### config.mk
export PLATFORM = ihp-sg13g2
export DESIGN_NAME = fm_ycbcr_ctrl
export DESIGN_NICKNAME = d
export VERILOG_FILES = /design/src/rtl/fm_ycbcr_ctrl.sv
export SDC_FILE = /design/constraint.sdc
export NUM_CORES = 1
export LEC_CHECK = 0
export BUFFER_PORTS_ARGS = -buffer_cell sg13g2_buf_2
export CORE_MARGIN = 20
export CORE_UTILIZATION = 40
export DETAILED_ROUTE_END_ITERATION = 7
export SLEW_MARGIN = 20
export SYNTH_ARGS = -nofsm -noshare
export SYNTH_HDL_FRONTEND = slang
export SYNTH_SLANG_ARGS = --single-unit
export TNS_END_PERCENT = 10
### constraint.sdc
create_clock -name clk_v -period 3.3 [get_ports clk_v]
set_input_delay 0.165 -clock clk_v [delete_from_list [all_inputs] [get_ports clk_v]]
set_output_delay 0.165 -clock clk_v [all_outputs]
set_load 0.02 [all_outputs]
### src/rtl/fm_ycbcr_ctrl.sv
// Pixel sequencer around csc_top: stage0 capture, sync/RGB delay line matched to the CSC, RGB/444/422 output formatting.
// Optional colour-bar source enabled by defining FM_YCBCR_CTRL_PATTERN_EN.
module fm_ycbcr_ctrl #(
    parameter int CSC_LAT   = 3,
    parameter int UF_W      = 16,
    parameter int BAR_SHIFT = 7
) (
    input  logic            clk_v,
    input  logic            rst,
    input  logic [1:0]      i_cfg_mode,
    input  logic            i_cfg_wr,
    input  logic            i_cfg_pat,
    input  logic            i_uf_clr,
    input  logic            i_de,
    input  logic            i_hsync,
    input  logic            i_vsync,
    input  logic            i_pix_valid,
    input  logic [7:0]      i_r,
    input  logic [7:0]      i_g,
    input  logic [7:0]      i_b,
    output logic            o_pix_ack,
    output logic [7:0]      o_csc_r,
    output logic [7:0]      o_csc_g,
    output logic [7:0]      o_csc_b,
    input  logic [7:0]      i_csc_y,
    input  logic [7:0]      i_csc_cb,
    input  logic [7:0]      i_csc_cr,
    output logic            o_de,
    output logic            o_hsync,
    output logic            o_vsync,
    output logic [7:0]      o_d0,
    output logic [7:0]      o_d1,
    output logic [7:0]      o_d2,
    output logic [UF_W-1:0] o_uf_cnt,
    output logic [1:0]      o_mode
);
    localparam int DW = 27;
    localparam logic [1:0] MODE_RGB = 2'd0;
    localparam logic [1:0] MODE_444 = 2'd1;
    localparam logic [1:0] MODE_422 = 2'd2;

    logic            de0_q, de0_d, hs0_q, hs0_d, vs0_q, vs0_d;
    logic [23:0]     pix0_q, pix0_d;
    logic [DW-1:0]   dl_q [CSC_LAT];
    logic [DW-1:0]   dl_d [CSC_LAT];
    logic [1:0]      mode_q, mode_d, pend_q, pend_d;
    logic            phase_q, phase_d;
    logic [UF_W-1:0] uf_q, uf_d;
    logic            de_out_q, de_out_d, hs_out_q, hs_out_d, vs_out_q, vs_out_d;
    logic [7:0]      d0_q, d0_d, d1_q, d1_d, d2_q, d2_d;
    logic            pat_on;
    logic [23:0]     bar_rgb;
    logic            tap_de, tap_hs, tap_vs;
    logic [23:0]     tap_pix;

`ifdef FM_YCBCR_CTRL_PATTERN_EN
    logic [11:0] x_q, x_d;
    logic [2:0]  bar_idx;

    assign pat_on  = i_cfg_pat;
    assign bar_idx = x_q[BAR_SHIFT+2:BAR_SHIFT];

    always_comb begin
        x_d = i_de ? x_q + 12'd1 : 12'd0;
        case (bar_idx)
            3'd0:    bar_rgb = 24'hFFFFFF;
            3'd1:    bar_rgb = 24'hFFFF00;
            3'd2:    bar_rgb = 24'h00FFFF;
            3'd3:    bar_rgb = 24'h00FF00;
            3'd4:    bar_rgb = 24'hFF00FF;
            3'd5:    bar_rgb = 24'hFF0000;
            3'd6:    bar_rgb = 24'h0000FF;
            default: bar_rgb = 24'h000000;
        endcase
    end

    always_ff @(posedge clk_v) begin
        if (rst) begin
            x_q <= '0;
        end else begin
            x_q <= x_d;
        end
    end
`else
    // Pattern source not built: the enable is deliberately masked off.
    assign pat_on  = i_cfg_pat & 1'b0;
    assign bar_rgb = '0;
`endif

    assign o_pix_ack = i_de & i_pix_valid & ~pat_on & ~rst;
    assign {tap_de, tap_hs, tap_vs, tap_pix} = dl_q[CSC_LAT-1];

    always_comb begin
        de0_d = i_de;
        hs0_d = i_hsync;
        vs0_d = i_vsync;
        if (!i_de) begin
            pix0_d = '0;
        end else if (pat_on) begin
            pix0_d = bar_rgb;
        end else if (i_pix_valid) begin
            pix0_d = {i_r, i_g, i_b};
        end else begin
            pix0_d = '0;
        end

        uf_d = uf_q;
        if (i_uf_clr) begin
            uf_d = '0;
        end else if (i_de && !i_pix_valid && !pat_on && !(&uf_q)) begin
            uf_d = uf_q + 1'b1;
        end

        // Mode 3 is stored as 1; a write coinciding with the vsync edge goes live directly.
        pend_d = pend_q;
        if (i_cfg_wr) begin
            pend_d = (i_cfg_mode == 2'd3) ? MODE_444 : i_cfg_mode;
        end
        mode_d = (i_vsync && !vs0_q) ? pend_d : mode_q;

        dl_d[0] = {de0_q, hs0_q, vs0_q, pix0_q};
        for (int i = 1; i < CSC_LAT; i++) begin
            dl_d[i] = dl_q[i-1];
        end
    end

    always_comb begin
        phase_d  = tap_de ? ~phase_q : 1'b0;
        de_out_d = tap_de;
        hs_out_d = tap_hs;
        vs_out_d = tap_vs;
        d0_d     = 8'h00;
        d1_d     = 8'h00;
        d2_d     = 8'h00;
        if (tap_de) begin
            case (mode_q)
                MODE_RGB: begin
                    d0_d = tap_pix[23:16];
                    d1_d = tap_pix[15:8];
                    d2_d = tap_pix[7:0];
                end
                MODE_422: begin
                    d0_d = i_csc_y;
                    d1_d = phase_q ? i_csc_cr : i_csc_cb;
                    d2_d = 8'h00;
                end
                default: begin
                    d0_d = i_csc_y;
                    d1_d = i_csc_cb;
                    d2_d = i_csc_cr;
                end
            endcase
        end else begin
            case (mode_q)
                MODE_RGB: begin
                    d0_d = 8'h00;
                    d1_d = 8'h00;
                    d2_d = 8'h00;
                end
                MODE_422: begin
                    d0_d = 8'h10;
                    d1_d = 8'h80;
                    d2_d = 8'h00;
                end
                default: begin
                    d0_d = 8'h10;
                    d1_d = 8'h80;
                    d2_d = 8'h80;
                end
            endcase
        end
    end

    always_ff @(posedge clk_v) begin
        if (rst) begin
            de0_q    <= 1'b0;
            hs0_q    <= 1'b0;
            vs0_q    <= 1'b0;
            pix0_q   <= '0;
            for (int i = 0; i < CSC_LAT; i++) begin
                dl_q[i] <= '0;
            end
            mode_q   <= MODE_444;
            pend_q   <= MODE_444;
            phase_q  <= 1'b0;
            uf_q     <= '0;
            de_out_q <= 1'b0;
            hs_out_q <= 1'b0;
            vs_out_q <= 1'b0;
            d0_q     <= '0;
            d1_q     <= '0;
            d2_q     <= '0;
        end else begin
            de0_q    <= de0_d;
            hs0_q    <= hs0_d;
            vs0_q    <= vs0_d;
            pix0_q   <= pix0_d;
            for (int i = 0; i < CSC_LAT; i++) begin
                dl_q[i] <= dl_d[i];
            end
            mode_q   <= mode_d;
            pend_q   <= pend_d;
            phase_q  <= phase_d;
            uf_q     <= uf_d;
            de_out_q <= de_out_d;
            hs_out_q <= hs_out_d;
            vs_out_q <= vs_out_d;
            d0_q     <= d0_d;
            d1_q     <= d1_d;
            d2_q     <= d2_d;
        end
    end

    assign o_csc_r  = pix0_q[23:16];
    assign o_csc_g  = pix0_q[15:8];
    assign o_csc_b  = pix0_q[7:0];
    assign o_de     = de_out_q;
    assign o_hsync  = hs_out_q;
    assign o_vsync  = vs_out_q;
    assign o_d0     = d0_q;
    assign o_d1     = d1_q;
    assign o_d2     = d2_q;
    assign o_uf_cnt = uf_q;
    assign o_mode   = mode_q;
endmodule
==> metrics.txt, run 1 <==
status=finished, violations left; failing checks=max-fanout violations; Seq pwr share=0.542; Die X-Extent=204 µm; Worst-Margin Slew=approximately 330 ps; num rows=42; main flop type after synthesis=dfrbpq_1; full die area=41700 µm²; layout cell share with drive strength beyond 1=0.228; worst skew pair latency=360 ps; CP endpoint kind=register; Worst Hold Endpoint=pend_q[1]$_SDFF_PP0_; first-pass GRT wire length=28200 µm; Metal3 WL=8460 µm; Total Wirelength=17800 µm; max layer used=Metal4; Critical Path RT=3540 ps; area leader, netlist=dfrbpq_1; worst r2r src=o_uf_cnt[0]$_SDFFE_PP0P_; cell family with most CP delay=simple AND/OR/NAND/NOR gates; hold path depth=3; Final Cycle Share=0.468; Final HPWL DP=~13000 µm; Iter 0 DRT Violations=between 100 and 150; Metal2 wire length=9110 µm; Reg2Reg Setup Slack=1760 ps; FF+latch count, synth=156; DR DRC count=0; TritonCTS buffer count=between 40 and 50; vias in the first global route=4503; Metal4 wire len=185 µm; count leader, synth=dfrbpq_1; Leakage=roughly 790 nW; Setup Skew=3.67 ps; Initial Util=0.415; via count=between 4000 and 5000; Hold Buf Count CTS=42; RR Endpoint=o_uf_cnt[1]$_SDFFE_PP0P_; fillcell total=1342; CTS sink cnt=156; Net Sw Power=~0.69 mW; Comb power frac=0.033; Util after Layout=0.581; hold crit path type=in2reg; pins over their fanout limit=1; complex-gate fraction of the synthesized area=0.0699; drt first pass iters=4; largest net degree at the start of global routing=17; average size of a mapped cell=between 20 and 25 µm²; Setup Total Neg Slack=0 ps; Syn-to-layout area delta=40.2%; mapped cell area=roughly 11000 µm²; power share of the clock group=0.425; synth unique cells=26; main combinational cell family by area after synthesis=simple AND/OR/NAND/NOR gates; Antenna Nets Post-Route=0; clk root buf=buf_8; Die Y=approximately 200 µm; Final Wtd Congestion=0.559; xor and xnor area share after synthesis=0; H-tree depth=5; Setup Buffers After CTS=0; CTS tree=built; YS warnings=2; peak per-stage delay on the critical path=300 ps; fin. max-slew vios=0; layout net count=909; fin crit period=1540 ps; FMAX=648 MHz; Mapped Cells=494; grt total ovfl=0; Reg2Reg Depth=6; TAP cells=0; crit-path cells=nand4_1, nor4_2, buf_1, buf_1, or3_2, a21oi_2; post-CTS sizing=0; HP Start=i_cfg_mode[1]; maxcap violations=0; Setup CP Type=reg2reg; initial antenna violation count=0; Simple-Gate Fraction of Synth Area=0.181; Worst IR Drop VDD=between 3 and 4 mV; CP arrival=between 1500 and 2000 ps; sw frac=0.144; Hold Violations, Final=0; Max clock buf depth=3; # setup viols final=0; slowest stage cell, crit path=nand4_1; share of synthesized area spent on multiplexers=0.00168; Via density=approximately 4.8; PortBufs=127; ANT cells=0; CP most frequent cell=buf_1; Int Pwr=4.11 mW; sequential share of the synthesized area=0.709; top post-synthesis cells by area=dfrbpq_1 (71%), nor2b_1 (7.4%), buf_1 (3.2%), o21ai_1 (2.8%), and2_1 (2.4%); Critical Path Fanout Max=8; gr usage total=0.0579; wire per inst=around 21 µm; Worst Setup Start Kind=register; unrepaired setup endpoints after global routing=false; commonest cells in the netlist=dfrbpq_1 (156), nor2b_1 (88), buf_1 (48); Worst slew margin=0.869; Placeable Area=26000 µm²; Power Density=318 nW/µm²; # IOs=about 130; Crit path buffers/inverters=2; Clock transition at path regs=roughly 30 ps; Synth top area share=0.709
-- worst min-delay path, delay by kind of cell --
kind | cells | cell delay [ps]
AOI/OAI and AO/OA | 1 | 70
buffers and inverters | 1 | 60
and+or+nand+nor | 1 | 60
-- worst max path at each step --
stage                                   startpoint                  endpoint  slack, ps  cells after the start
final                     o_uf_cnt[0]$_SDFFE_PP0P_  o_uf_cnt[1]$_SDFFE_PP0P_       1760                      6
after global routing      o_uf_cnt[0]$_SDFFE_PP0P_  o_uf_cnt[3]$_SDFFE_PP0P_       1660                      6
after global placement    o_uf_cnt[0]$_SDFFE_PP0P_  o_uf_cnt[1]$_SDFFE_PP0P_       1870                      6
after floorplan           o_uf_cnt[0]$_SDFFE_PP0P_  o_uf_cnt[7]$_SDFFE_PP0P_       2050                      5
after detailed placement  o_uf_cnt[0]$_SDFFE_PP0P_  o_uf_cnt[1]$_SDFFE_PP0P_       1790                      6
after CTS                 o_uf_cnt[0]$_SDFFE_PP0P_  o_uf_cnt[1]$_SDFFE_PP0P_       1780                      6
-- cells in the final DEF (no fill, tap or decap) --
cell	Yosys	final
inv_1	7	11
buf_1	48	30
a22oi_1	8	8
or2_1	5	5
a221oi_1	1	1
buf_8	1	33
nor2_1	12	12
dlygate4sd3_1	0	42
and2_1	29	29
nand3_1	6	6
and4_1	4	4
or3_1	2	2
buf_2	0	127
nand2b_1	3	3
nor4_2	2	2
or4_1	2	2
nand3b_1	9	9
nand2_1	21	21
tiehi	1	156
nor2b_1	88	88
buf_16	0	16
or3_2	8	8
nand4_1	7	7
dfrbpq_1	156	156
nor3_1	6	6
a21oi_1	26	26
a21oi_2	8	8
o21ai_1	33	33
mux2_1	1	1
-- metrics by stage --
step | hold WS (ps) | instance area, µm² | std cells | setup slack (ps) | total power, mW
after floorplan | 246 | 11900 | 649 | 2050 | 2.70
after global placement | 248 | 12900 | 757 | 1870 | 2.74
after detailed placement | 250 | 12900 | 757 | 1790 | 2.75
after CTS | 1.60 | 15100 | 852 | 1780 | 4.83
after global routing | 5.15 | 15100 | 852 | 1660 | 4.94
final | 20.4 | 15100 | 852 | 1760 | 4.80
-- sequential cells by signal, summed over array words and instances (netlist names), 2 cells and up --
register	count
dl_q	81
pix0_q	24
o_uf_cnt	16
o_d0	8
o_d1	8
o_d2	8
o_mode	2
pend_q	2
-- layout make-up --
type                            count  area [µm²]  share of cell area
Multi-Input combinational cell    281        2720               0.180
Inverter                            7        38.1             0.00252
Sequential cell                   156        7640               0.506
Clock inverter                      4        21.8             0.00144
Timing Repair Buffer              199        2060               0.136
Tie cell                          156        1130              0.0749
Clock buffer                       49        1500              0.0995
-- cells by family (layout without fill, tap and decap cells) --
group                  Yosys count  count (layout)
other                            1             156
multiplexers                     1               1
AO/OA/AOI/OAI                   76              76
buffers and inverters           56             259
flip-flops                     156             156
AND/OR/NAND/NOR                204             204
-- layer usage --
layer,up-vias,GRT usage
Metal5,-,0
Metal4,0,0
Metal3,42,0.0975
Metal2,1736,0.138
Metal1,2308,-
-- power by group through the flow --
stage / Clock, mW / Combinational [mW] / Sequential, mW
after CTS: 2.08 / 0.155 / 2.60
after detailed placement: 0 / 0.125 / 2.62
after global placement: 0 / 0.122 / 2.62
after global routing: 2.16 / 0.175 / 2.60
after floorplan: 0 / 0.0749 / 2.62
final: 2.04 / 0.158 / 2.60
Power figures use the tool's default switching activity.
==> run 2, diff against run 1 <==
- clock period: 3.3 -> 1.6 ns (I/O delays scaled with it)
==> metrics.txt, run 2 (synthesis results as in run 1) <==
Final Wtd Congestion=0.559 (about the same); Power Density=643 nW/µm² (+100%); CTS tree=built; Metal3 WL=8710 µm (+3.0%); hold crit path type=in2reg; pins over their fanout limit=1 (unchanged); total placed cells including tap cells=757 (unchanged); Die X-Extent=204 µm (unchanged); Int Pwr=8.50 mW (+110%); CTS sink cnt=156 (unchanged); gr usage total=0.0600 (+0.00211); final setup margin=183 ps (-1570 ps); Final HPWL DP=13500 µm (+0.60%); ANT cells=0 (unchanged); FMAX=706 MHz (+8.9%); num rows=42 (unchanged); Placeable Area=26000 µm² (unchanged); Setup Total Neg Slack=0 ps (unchanged); largest register by flop count=dl_q; Hold Violations, Final=0 (unchanged); failing checks=max-fanout violations; largest net degree at the start of global routing=17 (unchanged); Critical Path Fanout Max=8 (unchanged); Max clock buf depth=3 (unchanged); Die Y=204 µm (unchanged); post-CTS sizing=0 (unchanged); vias in the first global route=4602 (+2.2%); first-pass GRT wire length=28900 µm (+2.8%); Seq pwr share=0.540 (-0.002); fin crit period=1420 ps (-126 ps); Place WS=288 ps (-1500 ps); Setup CP Type=reg2reg; most frequent cells in the layout=dfrbpq_1 (156), tiehi (156), buf_2 (128); Worst IR Drop VDD=5.65 mV (+61%); wire per inst=21.2 µm (+2.0%); CP endpoint kind=register; DR DRC count=0 (unchanged); Metal4 wire len=274 µm (+48%); Worst slew margin=0.866 (-0.00373); CP arrival=1670 ps (-110 ps); drt first pass iters=4 (unchanged); maxcap violations=0 (unchanged); PortBufs=127 (unchanged); initial antenna violation count=0 (unchanged); Comb power frac=0.036 (+0.003); Initial Util=0.415 (unchanged); layout net count=930 (+2.3%); Setup Skew=5.78 ps (+2.11 ps); TAP cells=0 (unchanged); Leakage=772 nW (-1.8%); Final Cycle Share=0.886 (+0.418); Non-Filler Instances=873 (+2.5%); fillcell total=1316 (-1.9%); full die area=41700 µm² (unchanged); Syn-to-layout area delta=43.4%; grt total ovfl=0 (unchanged); Total Wirelength=18600 µm (+4.5%); Via density=4.81 (+0.34%); Antenna Nets Post-Route=0 (unchanged); max reg flops=81 (unchanged); sw frac=0.144 (+0.000324); via count=4201 (+2.8%); Metal2 wire length=9560 µm (+5.0%); worst skew pair latency=370 ps (about the same); clk root buf=buf_8; Clock transition at path regs=30 ps (about the same); layout cell share with drive strength beyond 1=0.223 (-0.00433); unrepaired setup endpoints after global routing=false; power share of the clock group=0.424 (about the same); Iter 0 DRT Violations=172 (+23%); Worst-Margin Slew=337 ps (+9.36 ps); # setup viols final=0 (unchanged); # IOs=129 (unchanged); fin. max-slew vios=0 (unchanged); TritonCTS buffer count=49 (unchanged); Net Sw Power=1.43 mW (+110%); H-tree depth=5 (unchanged); Worst Setup Start Kind=register; Critical Path RT=1850 ps (-1690 ps); status=finished, violations left
## run 2: changes by cell type in the layout (fill, tap and decap cells not counted)
| cell | before | now |
|---|---|---|
| dlygate4sd3_1 | 42 | 63 |
| buf_2 | 127 | 128 |
| buf_1 | 30 | 29 |
## run 2: final timing paths
kind	start	depth (start not counted)	slack (ps)	endpoint
worst max register to register	o_mode[1]$_SDFFE_PP0P_	6	180	o_d1[4]$_SDFF_PP0_
worst min-delay path	i_cfg_wr	3	30	pend_q[0]$_SDFF_PP1_
worst max-delay path	o_mode[1]$_SDFFE_PP0P_	6	180	o_d1[4]$_SDFF_PP0_
worst min register to register	dl_q[0][52]$_SDFF_PP0_	1	250	dl_q[0][79]$_SDFF_PP0_
## run 2: power groups by stage
stage          sequential [mW]  combinational [mW]  clock (mW)
2_1_floorplan             5.41               0.154           0
3_3_place_gp              5.41               0.253           0
3_5_place_dp              5.41               0.258           0
4_1_cts                   5.37               0.347        4.30
5_1_grt                   5.37               0.387        4.48
6_report                  5.37               0.353        4.21
## run 2: per-stage QoR
stage	hold slack (ps)	utilization	cell area, µm²	total power [mW]
6_report	32.8	0.595	15500	9.93
5_1_grt	21.6	0.595	15500	10.2
4_1_cts	11.8	0.595	15500	10.0
3_5_place_dp	231	0.496	12900	5.67
3_3_place_gp	230	0.496	12900	5.66
2_1_floorplan	167	-	11900	5.56
## run 2: layer usage
layer	global-route usage	vias up	part of all wire
Metal5	0	-	0.00027
Metal1	-	2351	-
Metal3	0.101	42	0.47
Metal2	0.143	1806	0.52
Metal4	0.000634	2	0.015
## run 2: final cells by class
type | count | area (µm²) | share of cell area
Inverter | 7 | 38.1 | 0.00247
Clock buffer | 49 | 1500 | 0.0973
Timing Repair Buffer | 220 | 2400 | 0.155
Clock inverter | 4 | 21.8 | 0.00141
Multi-Input combinational cell | 281 | 2720 | 0.176
Tie cell | 156 | 1130 | 0.0733
Sequential cell | 156 | 7640 | 0.494
## run 2: critical path, stage by stage (launching register included)
cell and delay (ps):
dfrbpq_1 240, buf_1 200, buf_1 200, nand3b_1 120
o21ai_1 60, a21oi_1 80, dlygate4sd3_1 390
## run 2: what timing repair did
item / 4_1_cts / 5_1_grt
hold endpoints to repair: 55 / 0
setup buffers: 0 / 0
hold buffers: 63 / 0
==> run 3, diff against run 2 <==
--- a/config.mk
+++ b/config.mk
@@ -8,2 +8,4 @@
 export BUFFER_PORTS_ARGS = -buffer_cell sg13g2_buf_2
+export CELL_PAD_IN_SITES_DETAIL_PLACEMENT = 0
+export CELL_PAD_IN_SITES_GLOBAL_PLACEMENT = 1
 export CORE_MARGIN = 20
@@ -11,2 +13,4 @@
 export DETAILED_ROUTE_END_ITERATION = 7
+export GPL_ROUTABILITY_DRIVEN = 0
+export PLACE_DENSITY_LB_ADDON = 0.1
 export SLEW_MARGIN = 20
--- a/constraint.sdc
+++ b/constraint.sdc
@@ -3,2 +3,2 @@
 set_output_delay 0.08 -clock clk_v [all_outputs]
-set_load 0.02 [all_outputs]
+set_load 0.005 [all_outputs]
==> metrics.txt, run 3 (synthesis results as in run 1) <==
status=finished, violations left; failing checks=max-fanout violations; Power Density=643 nW/µm² (about the same); layout net count=927 (-0.32%); hold crit path type=in2reg; Iter 0 DRT Violations=109 (-37%); CP arrival=1520 ps (-150 ps); vias in the first global route=4606 (+0.087%); layout cell share with drive strength beyond 1=0.226 (+0.00307); Die X-Extent=204 µm (unchanged); largest register by flop count=dl_q; unrepaired setup endpoints after global routing=false; Final HPWL DP=13400 µm (-0.26%); sw frac=0.142 (-0.00207); most frequent cells in the layout=dfrbpq_1 (156), tiehi (156), buf_2 (130); Worst slew margin=0.869 (+0.00351); Worst IR Drop VDD=6.01 mV (+6.3%); largest net degree at the start of global routing=17 (unchanged); Clock transition at path regs=30 ps (about the same); FMAX=783 MHz (+11%); fin crit period=1280 ps (-139 ps); Comb power frac=0.034 (-0.002); Crit path buffers/inverters=1 (-2); Setup Total Neg Slack=0 ps (unchanged); Leakage=778 nW (+0.73%); CP endpoint kind=register; maxcap violations=0 (unchanged); Final Cycle Share=0.799 (-0.0871); num rows=42 (unchanged); worst skew pair latency=370 ps (about the same); Initial Util=0.415 (unchanged); pins over their fanout limit=1 (unchanged); Setup Skew=3.08 ps (-2.70 ps); CTS sink cnt=156 (unchanged); clk root buf=buf_8; via count=4132 (-1.6%); Net Sw Power=1.41 mW (-1.7%); fin. max-slew vios=0 (unchanged); Critical Path Fanout Max=8 (unchanged); full die area=41700 µm² (unchanged); Die Y=204 µm (unchanged); grt total ovfl=0 (unchanged); Critical Path RT=1840 ps (about the same); # IOs=129 (unchanged); Placeable Area=26000 µm² (unchanged); Int Pwr=8.50 mW (about the same); TritonCTS buffer count=49 (unchanged); Hold Violations, Final=0 (unchanged); Seq pwr share=0.542 (+0.002); power share of the clock group=0.424 (about the same); peak per-stage delay on the critical path=290 ps (-100 ps); Worst-Margin Slew=328 ps (-8.79 ps); Setup Buffers After CTS=0 (unchanged); DR DRC count=0 (unchanged); slowest stage cell, crit path=nand4_1; Setup CP Type=reg2reg; Max clock buf depth=3 (unchanged); ANT cells=0 (unchanged); Worst Setup Start Kind=register; crit-path cells=nand4_1, nor4_2, buf_1, or3_2, a21oi_2; total placed cells including tap cells=757 (unchanged); first-pass GRT wire length=28600 µm (-1.1%); Antenna Nets Post-Route=0 (unchanged); max reg flops=81 (unchanged); Syn-to-layout area delta=43.0%; wire per inst=20.9 µm (-1.8%); cell family with most CP delay=simple AND/OR/NAND/NOR gates; PortBufs=127 (unchanged); Non-Filler Instances=870 (-0.34%); initial antenna violation count=0 (unchanged); CTS tree=built; gr usage total=0.0592 (-0.000812); # setup viols final=0 (unchanged); H-tree depth=5 (unchanged); TAP cells=0 (unchanged); Via density=4.75 (-1.3%); drt first pass iters=4 (unchanged); Total Wirelength=18200 µm (-2.2%)
==> run 3: timing repair <==
action,4_1_cts,5_1_grt
hold buffers,60,0
hold endpoints to repair,57,0
resized for setup,0,0
==> run 3: per-stage QoR <==
stage               hold slack (ps)   util  worst slack (ps)  cell area, µm²  power [mW]
finish                         71.9  0.593               322           15400        9.91
global placement                231  0.497               377           12900        5.65
detailed placement              231  0.497               313           12900        5.65
CTS                            62.9  0.593               306           15400        9.98
floorplan                       167      -               415           11900        5.55
global route                   77.8  0.593               202           15400        10.2
==> run 3: power by group through the flow <==
stage | Combinational (mW) | Sequential, mW | Clock, mW
after floorplan | 0.146 | 5.40 | 0
after CTS | 0.330 | 5.37 | 4.28
after global routing | 0.369 | 5.37 | 4.48
final | 0.334 | 5.37 | 4.20
after global placement | 0.238 | 5.41 | 0
after detailed placement | 0.241 | 5.41 | 0
==> run 3: final timing paths <==
kind,end,slack (ps),depth (start not counted),from
worst max-delay path,o_uf_cnt[1]$_SDFFE_PP0P_,320,5,o_uf_cnt[0]$_SDFFE_PP0P_
worst min-delay path,pix0_q[3]$_SDFF_PP0_,70,3,i_pix_valid
worst max register to register,o_uf_cnt[1]$_SDFFE_PP0P_,320,5,o_uf_cnt[0]$_SDFFE_PP0P_
worst min register to register,dl_q[0][68]$_SDFF_PP0_,250,1,dl_q[0][41]$_SDFF_PP0_
==> run 3: final cells by class <==
class                           instances  area, µm²
Clock inverter                          4       21.8
Fill cell                            1296      10600
Timing Repair Buffer                  217       2360
Clock buffer                           49       1500
Sequential cell                       156       7640
Multi-Input combinational cell        281       2720
Inverter                                7       38.1
Tie cell                              156       1130
==> run 3: routing by layer <==
layer	vias up	wire length, µm	part of all wire	global-route usage
Metal2	1768	9310	0.51	0.139
Metal4	0	83	0.0046	0.000106
Metal5	-	0	0	0
Metal3	24	8760	0.48	0.102
Metal1	2340	-	-	-
==> run 3: tightest hold or removal path, cell delays in order <==
cell    delay, ps
buf_2          60
and2_1        150
and2_1        110
